===== config.mk =====
export PLATFORM = asap7
export DESIGN_NAME = ps2_key_decoder
export DESIGN_NICKNAME = d
export VERILOG_FILES = /design/src/rtl/ps2_key_decoder_pkg.sv /design/src/rtl/ps2_frame_rx.sv /design/src/rtl/ps2_key_decoder.sv
export SDC_FILE = /design/constraint.sdc
export NUM_CORES = 1
export LEC_CHECK = 0
export BUFFER_PORTS_ARGS = -buffer_cell BUFx2_ASAP7_75t_R
export CAP_MARGIN = 20
export CORE_MARGIN = 1
export CORE_UTILIZATION = 50
export CORNER = WC
export DETAILED_ROUTE_END_ITERATION = 6
export PLACE_DENSITY = 0.69
export SYNTH_ARGS = -nofsm -noshare
export SYNTH_HDL_FRONTEND = slang
export SYNTH_SLANG_ARGS = --single-unit

===== constraint.sdc =====
# times in ps, capacitances in fF
create_clock -name clk -period 1440 [get_ports clk]
set_input_delay 216 -clock clk [delete_from_list [all_inputs] [get_ports clk]]
set_output_delay 216 -clock clk [all_outputs]
set_load 1 [all_outputs]

===== src/rtl/ps2_key_decoder_pkg.sv =====
// Shared scan-code constants, receiver state encoding and the frame check
// used by the PS/2 key decoder and its frame receiver.
package ps2_key_decoder_pkg;

  localparam logic [7:0] SC_BREAK = 8'hF0;
  localparam logic [7:0] SC_EXT   = 8'hE0;
  localparam logic [7:0] SC_SPACE = 8'h29;
  localparam logic [7:0] SC_ONE   = 8'h16;

  typedef enum logic [1:0] {
    RX_IDLE,
    RX_DATA,
    RX_PARITY,
    RX_STOP
  } rxState_t;

  // A byte is good when data plus parity has odd weight and the stop bit is high.
  function automatic logic frameOk(input logic [7:0] data, input logic parity, input logic stopBit);
    return (^{data, parity}) & stopBit;
  endfunction

endpackage


===== src/rtl/ps2_frame_rx.sv =====
// PS/2 frame receiver: synchronises the pins, detects falling clock edges,
// shifts in start/data/parity/stop and flags good bytes or framing errors.
// rxValid/rxErr are asserted in the same cycle the stop-bit fall is seen
// (or the timeout fires); the decoder registers them.
module ps2_frame_rx
  import ps2_key_decoder_pkg::*;
#(
  parameter int TIMEOUT_CYCLES = 10000
) (
  input  logic       clk,
  input  logic       iReset,
  input  logic       iPS2_clk,
  input  logic       iPS2_data,
  output logic [7:0] rxByte,
  output logic       rxValid,
  output logic       rxErr
);

  localparam int CW = $clog2(TIMEOUT_CYCLES + 1);

  logic [1:0]    clkSync;
  logic [1:0]    dataSync;
  logic          clkPrev;
  logic          fall;
  logic          bitIn;
  rxState_t      state;
  logic [7:0]    shiftReg;
  logic [2:0]    bitCnt;
  logic          parityBit;
  logic [CW-1:0] idleCnt;
  logic          timeoutHit;
  logic          stopFall;
  logic          byteGood;

  // Two-flop synchronisers on both pins plus the previous-clock register for edge detect.
  always_ff @(posedge clk or negedge iReset) begin
    if (!iReset) begin
      clkSync  <= 2'b11;
      dataSync <= 2'b11;
      clkPrev  <= 1'b1;
    end else begin
      clkSync  <= {clkSync[0], iPS2_clk};
      dataSync <= {dataSync[0], iPS2_data};
      clkPrev  <= clkSync[1];
    end
  end

  assign fall  = clkPrev & ~clkSync[1];
  assign bitIn = dataSync[1];

  // A fall in the same cycle takes priority, so a frame clocked right at the limit survives.
  assign timeoutHit = (state != RX_IDLE) && !fall && (idleCnt == CW'(TIMEOUT_CYCLES - 1));

  // Bit-level FSM with inactivity timeout; a timeout throws away the partial byte.
  always_ff @(posedge clk or negedge iReset) begin
    if (!iReset) begin
      state     <= RX_IDLE;
      shiftReg  <= 8'h00;
      bitCnt    <= 3'd0;
      parityBit <= 1'b0;
      idleCnt   <= '0;
    end else if (timeoutHit) begin
      state    <= RX_IDLE;
      shiftReg <= 8'h00;
      bitCnt   <= 3'd0;
      idleCnt  <= '0;
    end else begin
      if (fall || state == RX_IDLE) begin
        idleCnt <= '0;
      end else begin
        idleCnt <= idleCnt + CW'(1);
      end
      if (fall) begin
        case (state)
          RX_IDLE: begin
            if (!bitIn) begin
              state  <= RX_DATA;
              bitCnt <= 3'd0;
            end
          end
          RX_DATA: begin
            shiftReg <= {bitIn, shiftReg[7:1]};
            bitCnt   <= bitCnt + 3'd1;
            if (bitCnt == 3'd7) begin
              state <= RX_PARITY;
            end
          end
          RX_PARITY: begin
            parityBit <= bitIn;
            state     <= RX_STOP;
          end
          RX_STOP: begin
            state <= RX_IDLE;
          end
          default: state <= RX_IDLE;
        endcase
      end
    end
  end

  assign stopFall = fall && (state == RX_STOP);
  assign byteGood = frameOk(shiftReg, parityBit, bitIn);
  assign rxByte   = shiftReg;
  assign rxValid  = stopFall & byteGood;
  assign rxErr    = (stopFall & ~byteGood) | timeoutHit;

endmodule


===== src/rtl/ps2_key_decoder.sv =====
// PS/2 key decoder: turns received bytes into make/break/extended tracking
// and emits one pulse per physical key-down for space and '1'; typematic
// repeats of a held key only refresh oScanCode/oCodeValid.
module ps2_key_decoder
  import ps2_key_decoder_pkg::*;
#(
  parameter int         TIMEOUT_CYCLES = 10000,
  parameter logic [7:0] SPACE_CODE     = SC_SPACE,
  parameter logic [7:0] ONE_CODE       = SC_ONE
) (
  input  logic       clk,
  input  logic       iReset,
  input  logic       iPS2_clk,
  input  logic       iPS2_data,
  output logic       spacePressed,
  output logic       onePressed,
  output logic [7:0] oScanCode,
  output logic       oCodeValid,
  output logic       oFrameError
);

  logic [7:0] rxByte;
  logic       rxValid;
  logic       rxErr;
  logic       brkFlag;
  logic       extFlag;
  logic       spaceHeld;
  logic       oneHeld;

  ps2_frame_rx #(
    .TIMEOUT_CYCLES(TIMEOUT_CYCLES)
  ) frameRx (
    .clk      (clk),
    .iReset   (iReset),
    .iPS2_clk (iPS2_clk),
    .iPS2_data(iPS2_data),
    .rxByte   (rxByte),
    .rxValid  (rxValid),
    .rxErr    (rxErr)
  );

  // Byte layer: prefix flags, held tracking and registered one-cycle output pulses.
  always_ff @(posedge clk or negedge iReset) begin
    if (!iReset) begin
      spacePressed <= 1'b0;
      onePressed   <= 1'b0;
      oScanCode    <= 8'h00;
      oCodeValid   <= 1'b0;
      oFrameError  <= 1'b0;
      brkFlag      <= 1'b0;
      extFlag      <= 1'b0;
      spaceHeld    <= 1'b0;
      oneHeld      <= 1'b0;
    end else begin
      spacePressed <= 1'b0;
      onePressed   <= 1'b0;
      oCodeValid   <= 1'b0;
      oFrameError  <= rxErr;
      if (rxValid) begin
        if (rxByte == SC_BREAK) begin
          brkFlag <= 1'b1;
        end else if (rxByte == SC_EXT) begin
          extFlag <= 1'b1;
        end else if (brkFlag) begin
          // Extended releases never match the plain space/'1' keys.
          if (!extFlag && rxByte == SPACE_CODE) spaceHeld <= 1'b0;
          if (!extFlag && rxByte == ONE_CODE)   oneHeld   <= 1'b0;
          brkFlag <= 1'b0;
          extFlag <= 1'b0;
        end else begin
          oScanCode  <= rxByte;
          oCodeValid <= 1'b1;
          if (!extFlag && rxByte == SPACE_CODE && !spaceHeld) begin
            spacePressed <= 1'b1;
            spaceHeld    <= 1'b1;
          end
          if (!extFlag && rxByte == ONE_CODE && !oneHeld) begin
            onePressed <= 1'b1;
            oneHeld    <= 1'b1;
          end
          extFlag <= 1'b0;
        end
      end
    end
  end

endmodule

==> results of run 1 <==
==> critical path, delay by kind of cell, from the launching register on <==
family	cells	cell delay (ps)
flip-flops	1	133
AND/OR/NAND/NOR	5	365
XOR/XNOR	1	23
==> layout by cell type, fill, tap and decap left out, types with 2 or more instances in the layout <==
master / count
OR3x1: 14
NOR2x1: 3
XOR2x2: 3
TIEHIx1: 49
NOR3x1: 2
AND3x1: 15
OA211x2: 8
OR4x2: 2
AND5x1: 5
DFFASRHQNx1: 49
OAI21x1: 2
XNOR2x2: 7
AND2x2: 6
NAND2x1: 28
OR2x2: 4
AOI21x1: 12
INVx1: 34
AO21x1: 5
BUFx2: 21
OR4x1: 3
AND3x2: 2
OA21x2: 5
AND4x1: 12
==> sequential cells by signal, indices dropped and copies added (netlist names), 2 cells and up <==
name              cells
frameRx.state         2
frameRx.bitCnt        3
frameRx.dataSync      2
frameRx.rxByte        8
oScanCode             8
frameRx.clkSync       2
frameRx.idleCnt      14
==> through the flow <==
| stage | total power, mW | hold WS [ps] | worst slack (ps) | std cells | util |
|---|---|---|---|---|---|
| after global placement | 0.0742 | 67.7 | 911 | 356 | 0.570 |
| final | 0.0914 | 65.3 | 891 | 364 | 0.582 |
| after global routing | 0.0952 | 67.8 | 878 | 364 | 0.582 |
| after floorplan | 0.0743 | 67.2 | 923 | 295 | - |
| after CTS | 0.0918 | 66.0 | 894 | 364 | 0.582 |
| after detailed placement | 0.0746 | 68.3 | 905 | 356 | 0.570 |
==> worst max path at each step <==
stage | end | slack (ps)
floorplan | frameRx.idleCnt[13] | 923
global placement | onePressed | 911
detailed placement | spacePressed | 905
CTS | spacePressed | 894
global route | onePressed | 878
finish | frameRx.idleCnt[13] | 891
==> metal layers <==
layer | global-route usage | vias up
M1 | - | 878
M6 | 0 | 0
M2 | 0.134 | 1308
M3 | 0.132 | 69
M7 | 0 | -
M5 | 0.0144 | 0
M4 | 0.0204 | 8
==> cell type report <==
class | instances | area [um^2] | share of cell area
clock buffers | 7 | 0.744 | 0.0180
flip-flops and latches | 49 | 18.6 | 0.450
multi-input cells | 146 | 15.3 | 0.369
well taps | 62 | 1.81 | 0.0438
inverters | 34 | 1.49 | 0.0360
clock inverters | 1 | 0.102 | 0.00247
tie cells | 49 | 2.14 | 0.0519
repair buffers | 16 | 1.17 | 0.0283
==> power groups by stage <==
stage                     Sequential [mW]  Combinational, mW  Clock (mW)
after floorplan                    0.0331             0.0412           0
after global placement             0.0356             0.0385           0
after detailed placement           0.0358             0.0389           0
after CTS                          0.0351             0.0390      0.0177
after global routing               0.0355             0.0409      0.0188
final                              0.0350             0.0390      0.0174
==> kinds of logic (layout without fill, tap and decap cells) <==
family                    Yosys count  count (layout)
buffers and inverters              51              58
other                               1              49
DFF                                49              49
AOI/OAI and AO/OA                  34              34
xor gates and xnor gates           11              11
and+or+nand+nor                   101             101
==> out/metrics.yaml, run 1 <==
status: "finished clean"
hold_class: "register to register"
finalHoldViolations: 0
io_pins: 16
top_layer: "M5"
clkPwrFrac: 0.190
min_from: "frameRx.clkSync[0]"
cts_hold_buf: 0
worst_r2r_path_depth: 6
min_path_cells: 1
grt_pass1_wl_um: 914
slew_headroom: 0.359
path_cells: "OR5x2 > OR4x2 > OR4x1 > OR3x1 > XNOR2x1 > AND2x4"
yosys-top-cells-area: "DFFASRHQNx1 (51%), NAND2x1 (6.7%), INVx1 (4.1%)"
initial_utilization: 0.516
p_leak_nw: 391
vias: 2263
synth_area_um2: 36.6
dp_hpwl_um: 395
r2r_slack_ps: 891
postCtsSetupBuffers: 0
power_switching_uw: 36.7
fillers: 374
drive_above_1_share: 0.215
drt_iter0_drc: 55
wl_m2_um: 214
synth_cells: 247
cts_buffers: 5
ir_drop_v: 0.000881
rows: 31
tightest_slew_ps: 205
critPathKind: "register to register"
cts-resized-gates: 0
place_area_um2: 40.4
yosysWarnings: 1
antenna_left: 0
avgSynthCellArea_um2: 0.148
crit_start: "frameRx.idleCnt[0]"
rsz0062_at_grt: "false"
synth_largest_area_cell: "DFFASRHQNx1"
synth_xor_area_frac: 0.0486
synth-seq-cells: 49
chipHeight_um: 10.6
die_area_um2: 111
syn_to_final_growth_pct: 12.8
finalMaxSlewViolations: 0
wirelength_um: 538
cts_sinks: 49
finalCritPeriodShare: 0.381
cts_tree: "built"
htreeDepth: 2
core_um2: 71.0
ys_seq_area_frac: 0.508
critPathMaxStageDelay_ps: 133
cp-start-kind: "register"
cts-root-buf: "BUFx2"
p_comb_frac: 0.426
design_area_um2: 41.3
ys_async_sr_fraction: 1.00
synthAdderAreaFrac: 0
seq_power_share: 0.383
synth_ff_type: "DFFASRHQNx1"
drcViolationCount: 0
hold_end: "frameRx.clkSync[1]"
drv_cap: 0
die_width_um: 10.6
grt_pass1_vias: 2074
grt.total_usage: 0.0621
finalCriticalPeriod_ps: 549
wl_m4_um: 36
synthSimpleGateAreaFrac: 0.264
end_kind: "register"
clk_latency_ps: 86
wire_per_inst_um: 1.48
grt-ovfl-total: 0
clock_skew_ps: 9.57
final_nets: 305
ys_types: 31
antenna_cells: 0
port_buffers: 15
wl_m3_um: 278
clkSlewWorstSetupHoldPaths_ps: 68
yosysMostFrequentCell: "DFFASRHQNx1"
cp_max_fo: 6
synth_top_area_frac: 0.508
synth_comb_area_leader: "simple AND/OR/NAND/NOR gates"
r2r_start: "frameRx.idleCnt[0]"
arrival_ps: 608
cpMaxStageDelayCell: "DFFASRHQNx1"
setup_tns_ps: 0
viasPerCell: 6.22
synth_common_cells: "DFFASRHQNx1 (49), INVx1 (34), NAND2x1 (28)"
switching_share: 0.401
setup_violations: 0
r2r-end: "frameRx.idleCnt[13]"
p_int_uw: 54.3
power.density_nw_per_um2: 2210
grt_max_degree: 30
clockBufferDepth: 2
drt_pre_antenna_iters: 3
fmax_mhz: 1820
place.gp.congestion: 0.523
required_ps: 1500
synth_compound_area_frac: 0.104
(Power assumes the default switching activity.)
==> run 2, diff against run 1 <==
--- a/config.mk
+++ b/config.mk
@@ -11,7 +11,7 @@
 export CORE_UTILIZATION = 50
 export CORNER = WC
 export DETAILED_ROUTE_END_ITERATION = 6
-export PLACE_DENSITY = 0.69
+export PLACE_DENSITY = 0.72
 export SYNTH_ARGS = -nofsm -noshare
 export SYNTH_HDL_FRONTEND = slang
 export SYNTH_SLANG_ARGS = --single-unit
==> constraint.sdc (replaced) <==
# times in ps, capacitances in fF
create_clock -name clk -period 470 [get_ports clk]
set_input_delay 70.5 -clock clk [delete_from_list [all_inputs] [get_ports clk]]
set_output_delay 70.5 -clock clk [all_outputs]
set_load 1 [all_outputs]
==> run 2 against run 1 <==
Net effect: the run now ends with setup timing unresolved; sequential cell count unchanged; register-to-register slack got worse by 900 ps; non-clock buffer count increased by 31; total power increased to 3.3 times the previous value; count of clock-buffer cells in the layout increased by 1; cell area increased by 5.9%; routed wire length increased by 3.5%; via count increased by 7.3%; global-route usage increased by 0.30 points; critical path type unchanged; critical endpoint unchanged; largest power group unchanged; highest routed layer unchanged.
==> out/metrics.yaml, run 2 (synthesis results as in run 1) <==
holdWs_ps: 6.05  # was 65.3 ps
regMostFlops: "frameRx.idleCnt"  # unchanged
cts_buffers: 5  # unchanged
dp_hpwl_um: 416  # was 395 um
drcViolationCount: 0  # unchanged
rows: 31  # unchanged
die_area_um2: 111  # unchanged
hold_class: "primary input to asynchronous set/reset pin"  # was register to register
crit_family: "simple AND/OR/NAND/NOR gates"  # unchanged
viasPerCell: 6.15  # was 6.22
htreeDepth: 2  # unchanged
multi_input_area_um2: 15.3  # about the same
power.density_nw_per_um2: 6910  # was 2210 nW/um^2
critPathMaxStageDelay_ps: 105  # was 133 ps
gr-usage-m4: 0.0194  # was 0.0204
cts-root-buf: "BUFx2"  # unchanged
rsz0062_at_grt: "true"  # was false
arrival_ps: 531  # was 608 ps
largest_reg_flops: 14  # unchanged
busiest_layer: "M2"  # unchanged
final_cell_mix: "DFFASRHQNx1 (49), TIEHIx1 (49), BUFx2 (48), INVx1 (34), NAND2x1 (28)"  # was DFFASRHQNx1 (49), TIEHIx1 (49), INVx1 (34), NAND2x1 (28), BUFx2 (21)
die_width_um: 10.6  # unchanged
drv_cap: 0  # unchanged
r2r_slack_ps: -5  # was 891 ps
clockBufferDepth: 2  # unchanged
grt_pass1_vias: 2175  # was 2074
status: "complete, but fails checks"  # was finished clean
final_nets: 336  # was 305
p_comb_frac: 0.485  # was 0.426
timing.critical_path.to: "frameRx.idleCnt[13]"  # unchanged
cp.depth: 6  # unchanged
core_um2: 71.0  # unchanged
required_ps: 526  # was 1500 ps
p_int_uw: 185  # was 54.3 uW
worst_r2r_path_depth: 6  # unchanged
clk_latency_ps: 83  # was 86 ps
grt-ovfl-total: 0  # unchanged
wire_per_inst_um: 1.41  # was 1.48 um
finalHoldViolations: 0  # unchanged
clkSlewWorstSetupHoldPaths_ps: 64  # was 68 ps
final_util: 0.616  # was 0.582
p_leak_nw: 436  # was 391 nW
cts_tree: "built"  # unchanged
ir_drop_v: 0.00258  # was 0.000881 V
vias: 2428  # was 2263
cp_num_buf_inv: 0  # unchanged
cpMaxStageDelayCell: "DFFASRHQNx1"  # unchanged
port_buffers: 15  # unchanged
fmax_mhz: 2110  # was 1820 MHz
cp_max_fo: 4  # was 6
fillers: 381  # was 374
switching_share: 0.385  # was 0.401
antenna_cells: 0  # unchanged
grt_use_m2: 0.148  # was 0.134
io_pins: 16  # unchanged
grt.total_usage: 0.0651  # was 0.0621
initial_utilization: 0.516  # unchanged
drt_iter0_drc: 56  # was 55
path_cells: "OR5x2 > OR4x2 > OR4x1 > OR3x1 > XNOR2x1 > AND2x4"  # unchanged
setup_tns_ps: -4.57  # was 0 ps
tightest_slew_ps: 183  # was 205 ps
seq_power_share: 0.332  # was 0.383
syn_to_final_growth_pct: 19.4  # was 12.8%
grt_pass1_wl_um: 950  # was 914 um
violations: "setup timing"
r2r_start: "frameRx.idleCnt[3]"  # was frameRx.idleCnt[0]
chipHeight_um: 10.6  # unchanged
instances_no_fill: 395  # was 364
r2r-end: "frameRx.idleCnt[13]"  # unchanged
power_switching_uw: 116  # was 36.7 uW
power.total_uw: 302  # was 91.4 uW
finalCriticalPeriod_ps: 475  # was 549 ps
end_kind: "register"  # unchanged
setup_violations: 1  # was 0
cts_sinks: 49  # unchanged
ff_latch_area_um2: 18.6  # unchanged
crit_start: "frameRx.idleCnt[3]"  # was frameRx.idleCnt[0]
finalCritPeriodShare: 1.01  # was 0.381
wirelength_um: 557  # was 538 um
drive_above_1_share: 0.294  # was 0.215
clkPwrFrac: 0.184  # was 0.190
slew_headroom: 0.428  # was 0.359
place.gp.congestion: 0.558  # was 0.523
critPathKind: "register to register"  # unchanged
grt_max_degree: 26  # was 30
use_m3: 0.135  # was 0.132
drt_pre_antenna_iters: 4  # was 3
antenna_left: 0  # unchanged
finalMaxSlewViolations: 0  # unchanged
clock_skew_ps: 8.49  # was 9.57 ps
placedCellCount: 372  # was 356
cp-start-kind: "register"  # unchanged
timing.final.ws_setup_ps: -4.57  # was 891 ps
run 2: metal layers:
metal | up-vias | routed length [um]
M7 | - | 0
M5 | 0 | 8
M1 | 941 | -
M2 | 1365 | 217
M3 | 114 | 290
M6 | 0 | 0
M4 | 8 | 40
run 2: power by group through the flow:
| stage | combinational, mW | clock (mW) | sequential [mW] |
|---|---|---|---|
| 2_1_floorplan | 0.126 | 0 | 0.101 |
| 3_3_place_gp | 0.139 | 0 | 0.102 |
| 3_5_place_dp | 0.141 | 0 | 0.103 |
| 4_1_cts | 0.142 | 0.0561 | 0.100 |
| 5_1_grt | 0.152 | 0.0587 | 0.102 |
| 6_report | 0.146 | 0.0554 | 0.100 |
run 2: stage by stage:
stage / setup slack (ps) / area [um^2]
2_1_floorplan: -30.5 / 38.7
3_3_place_gp: -2.24 / 41.6
3_5_place_dp: -5.65 / 41.6
4_1_cts: -3.98 / 43.0
5_1_grt: -10.9 / 43.7
6_report: -4.57 / 43.7
run 2: repair_timing:
item                                    CTS  global route
gates resized for setup                   2             1
setup buffers                             4             7
endpoints found under the hold margin     2             2
pin swaps                                 3             3
endpoints found under the setup margin    3            14
hold buffers                              2             2
run 2: worst min path at each step:
stage | start | to | depth (start not counted)
3_3_place_gp | frameRx.clkSync[0] | frameRx.clkSync[1] | 1
4_1_cts | iPS2_clk | frameRx.clkSync[0] | 2
6_report | iReset | frameRx.idleCnt[9] | 1
3_5_place_dp | frameRx.dataSync[0] | frameRx.dataSync[1] | 1
5_1_grt | iReset | frameRx.idleCnt[9] | 1
2_1_floorplan | iReset | frameRx.clkPrev | 0
run 2: cell type report:
type,instances,area share
Sequential cell,49,0.425
Multi-Input combinational cell,146,0.350
Timing Repair Buffer,47,0.0797
Tie cell,49,0.0490
Tap cell,62,0.0414
Inverter,34,0.0340
Clock buffer,8,0.0210
==> run 3, diff against run 2 <==
--- a/config.mk
+++ b/config.mk
@@ -14,4 +14,6 @@
 export PLACE_DENSITY = 0.72
 export SYNTH_ARGS = -nofsm -noshare
 export SYNTH_HDL_FRONTEND = slang
+export SYNTH_HIERARCHICAL = 1
+export SYNTH_MINIMUM_KEEP_SIZE = 0
 export SYNTH_SLANG_ARGS = --single-unit
==> run 3 against run 2 <==
Net effect: critical path type unchanged; the run still ends with setup timing unresolved; sequential cell count stayed put; maximum frequency decreased by 7.8%; combinational power down 3%; critical path depth up 3; sequential share of layout area fell by 1.3 points.
==> out/metrics.yaml, run 3 <==
status: "complete, but fails checks"  # unchanged
violations: "setup timing"  # unchanged
grt.total_usage: 0.0697  # was 0.0651
clk_latency_ps: 83  # about the same
yosysMostFrequentCell: "DFFASRHQNx1"  # unchanged
cp_max_fo: 6  # was 4
synth_area_um2: 37.9  # was 36.6 um^2
r2r-end: "onePressed"  # was frameRx.idleCnt[13]
finalCriticalPeriod_ps: 515  # was 475 ps
timing.final.ws_setup_ps: -44.9  # was -4.57 ps
rsz0062_at_grt: "true"  # unchanged
io_pins: 16  # unchanged
power_switching_uw: 104  # was 116 uW
p_int_uw: 178  # was 185 uW
ys_seq_area_frac: 0.491  # was 0.508
chipHeight_um: 10.7  # was 10.6 um
dp_hpwl_um: 467  # was 416 um
place.gp.congestion: 0.580  # was 0.558
antenna_cells: 0  # unchanged
yosysWarnings: 33  # was 1
cp_num_buf_inv: 2  # was 0
clock_skew_ps: 8.89  # was 8.49 ps
synth_top_area_frac: 0.491  # was 0.508
crit_start: "frameRx/rxByte[4]"  # was frameRx.idleCnt[3]
hold_class: "primary input to asynchronous set/reset pin"  # unchanged
ys_types: 35  # was 31
grt_pass1_wl_mm: 1.04  # was 950 um
placedCellCount: 400  # was 372
p_leak_nw: 449  # was 436 nW
final_cell_mix: "BUFx2 (51), DFFASRHQNx1 (49), TIEHIx1 (49), INVx1 (45)"  # was DFFASRHQNx1 (49), TIEHIx1 (49), BUFx2 (48), INVx1 (34), NAND2x1 (28)
wl_m4_um: 59  # was 40 um
antenna_left: 0  # unchanged
cts-root-buf: "BUFx2"  # unchanged
cts_tree: "built"  # unchanged
clkPwrFrac: 0.163  # was 0.184
avgSynthCellArea_um2: 0.145  # was 0.148 um^2
synth_largest_area_cell: "DFFASRHQNx1"  # unchanged
drt_iter0_drc: 59  # was 56
final_nets: 355  # was 336
cpMaxStageDelayCell: "DFFASRHQNx1"  # unchanged
drive_above_1_share: 0.310  # was 0.294
cp-start-kind: "register"  # unchanged
viasPerCell: 6.26  # was 6.15
wirelength_um: 614  # was 557 um
worst_r2r_path_depth: 9  # was 6
seq_power_share: 0.337  # was 0.332
end_kind: "register"  # unchanged
finalCritPeriodShare: 1.10  # was 1.01
r2r_slack_ps: -45  # was -5 ps
port_buffers: 15  # unchanged
wl_m2_um: 230  # was 217 um
core_um2: 72.3  # was 71.0 um^2
crit_top_cell: "XNOR2x2"
syn_to_final_growth_pct: 19.1  # was 19.4%
grt_pass1_vias: 2438  # was 2175
fmax_mhz: 1940  # was 2110 MHz
required_ps: 529  # was 526 ps
vias: 2593  # was 2428
drt_pre_antenna_iters: 4  # unchanged
regMostFlops: "frameRx/idleCnt"  # was frameRx.idleCnt
die_width_um: 10.7  # was 10.6 um
critPathMaxStageDelay_ps: 103  # was 105 ps
tightest_slew_ps: 159  # was 183 ps
switching_share: 0.368  # was 0.385
setup_tns_ps: -493  # was -4.57 ps
cts_sinks: 49  # unchanged
grt_max_degree: 29  # was 26
largest_reg_flops: 14  # unchanged
instances_no_fill: 414  # was 395
synth_cells: 262  # was 247
synth_common_cells: "DFFASRHQNx1 (49), INVx1 (46), AND3x1 (19)"  # was DFFASRHQNx1 (49), INVx1 (34), NAND2x1 (28)
wl_m3_um: 319  # was 290 um
drcViolationCount: 0  # unchanged
slew_headroom: 0.503  # was 0.428
yosys-top-cells-area: "DFFASRHQNx1 (49%), INVx1 (5.3%), AND3x1 (4.4%)"  # was DFFASRHQNx1 (51%), NAND2x1 (6.7%), INVx1 (4.1%)
p_comb_frac: 0.499  # was 0.485
holdWs_ps: 21.1  # was 6.05 ps
arrival_ps: 574  # was 531 ps
grt-ovfl-total: 0  # unchanged
power.density_nw_per_um2: 6250  # was 6910 nW/um^2
power.total_uw: 282  # was 302 uW
die_area_um2: 115  # was 111 um^2
ys_async_sr_fraction: 1.00  # unchanged
cts_buffers: 5  # unchanged
path_cells: "XNOR2x2 > XNOR2x2 > XNOR2x2 > XNOR2x2 > AND3x4 > INVx5 > OR3x2 > INVx5 > AND5x2"  # was OR5x2 > OR4x2 > OR4x1 > OR3x1 > XNOR2x1 > AND2x4
synth-seq-cells: 49  # unchanged
htreeDepth: 2  # unchanged
drv_cap: 0  # unchanged
synth_ff_type: "DFFASRHQNx1"  # unchanged
critPathKind: "register to register"  # unchanged
ir_drop_v: 0.00227  # was 0.00258 V
clkSlewWorstSetupHoldPaths_ps: 64  # about the same
wire_per_inst_um: 1.48  # was 1.41 um
finalMaxSlewViolations: 0  # unchanged
setup_violations: 15  # was 1
final_common_cell: "BUFx2"
rows: 31  # unchanged
clockBufferDepth: 2  # unchanged
r2r_start: "frameRx/rxByte[4]"  # was frameRx.idleCnt[3]
initial_utilization: 0.524  # was 0.516
finalHoldViolations: 0  # unchanged
crit_family: "XOR/XNOR gates"  # was simple AND/OR/NAND/NOR gates
[run 3: cell types whose count changed in the layout (fill, tap and decap cells not counted), sizes merged, moves of 3 or more]
cell	change
NOR2	+3
NAND2	-16
AOI21	-9
OAI21	+3
AND4	-5
AO21	+13
INV	+14
OR5	+8
OR3	-4
OA21	+6
[run 3: repair_timing]
item                                    CTS  global route
setup buffers                             1             0
hold endpoints to repair                  8             0
hold buffers                              5             0
pin swaps                                 3             0
gates resized for setup                   5             0
gates cloned                              0             0
endpoints found under the setup margin   15            15
[run 3: worst max path at each step]
stage / end / cells past startpoint
after detailed placement: onePressed / 9
final: onePressed / 9
after global routing: onePressed / 9
after global placement: onePressed / 9
after CTS: onePressed / 9
after floorplan: onePressed / 10
[run 3: worst reg2reg max path, stage by stage, from the launching register on]
cell         delay (ps)
DFFASRHQNx1         103
XNOR2x2              61
XNOR2x2              45
XNOR2x2              55
XNOR2x2              45
AND3x4               45
INVx5                11
OR3x2                62
INVx5                18
AND5x2               47
[run 3: cell families after synthesis]
group | share of synthesized area
AO/OA/AOI/OAI | 0.137
XOR/XNOR | 0.0512
buffers and inverters | 0.0847
flip-flops | 0.491
other | 0.00231
AND/OR/NAND/NOR | 0.234
[run 3: per-layer routing]
layer | part of all wire | vias up | global-route usage
M7 | 0 | - | 0
M6 | 0 | 0 | 0
M5 | 0.0098 | 0 | 0.0120
M4 | 0.096 | 8 | 0.0206
M3 | 0.52 | 131 | 0.150
M2 | 0.37 | 1437 | 0.155
M1 | - | 1017 | -
[run 3: per-stage QoR]
step / utilization / instance area, um^2 / setup WS [ps]
final: 0.624 / 45.1 / -44.9
after global routing: 0.624 / 45.1 / -56.6
after CTS: 0.624 / 45.1 / -47.0
after detailed placement: 0.605 / 43.8 / -54.0
after global placement: 0.605 / 43.8 / -49.3
after floorplan: - / 40.1 / -83.3
[run 3: power by group through the flow]
stage	clock, mW	sequential (mW)	combinational (mW)
after global placement	0	0.0972	0.136
after global routing	0.0499	0.0965	0.147
final	0.0460	0.0952	0.141
after floorplan	0	0.0978	0.118
after CTS	0.0467	0.0953	0.141
after detailed placement	0	0.0976	0.139
[run 3: layout make-up]
cell class              instances  area, um^2
clock buffers                   7       0.612
clock inverters                 1      0.0729
fillers                       393        27.2
inverters                      47        2.17
multi-input cells             151        16.1
flip-flops and latches         49        18.6
well taps                      62        1.81
tie cells                      49        2.14
repair buffers                 48        3.60
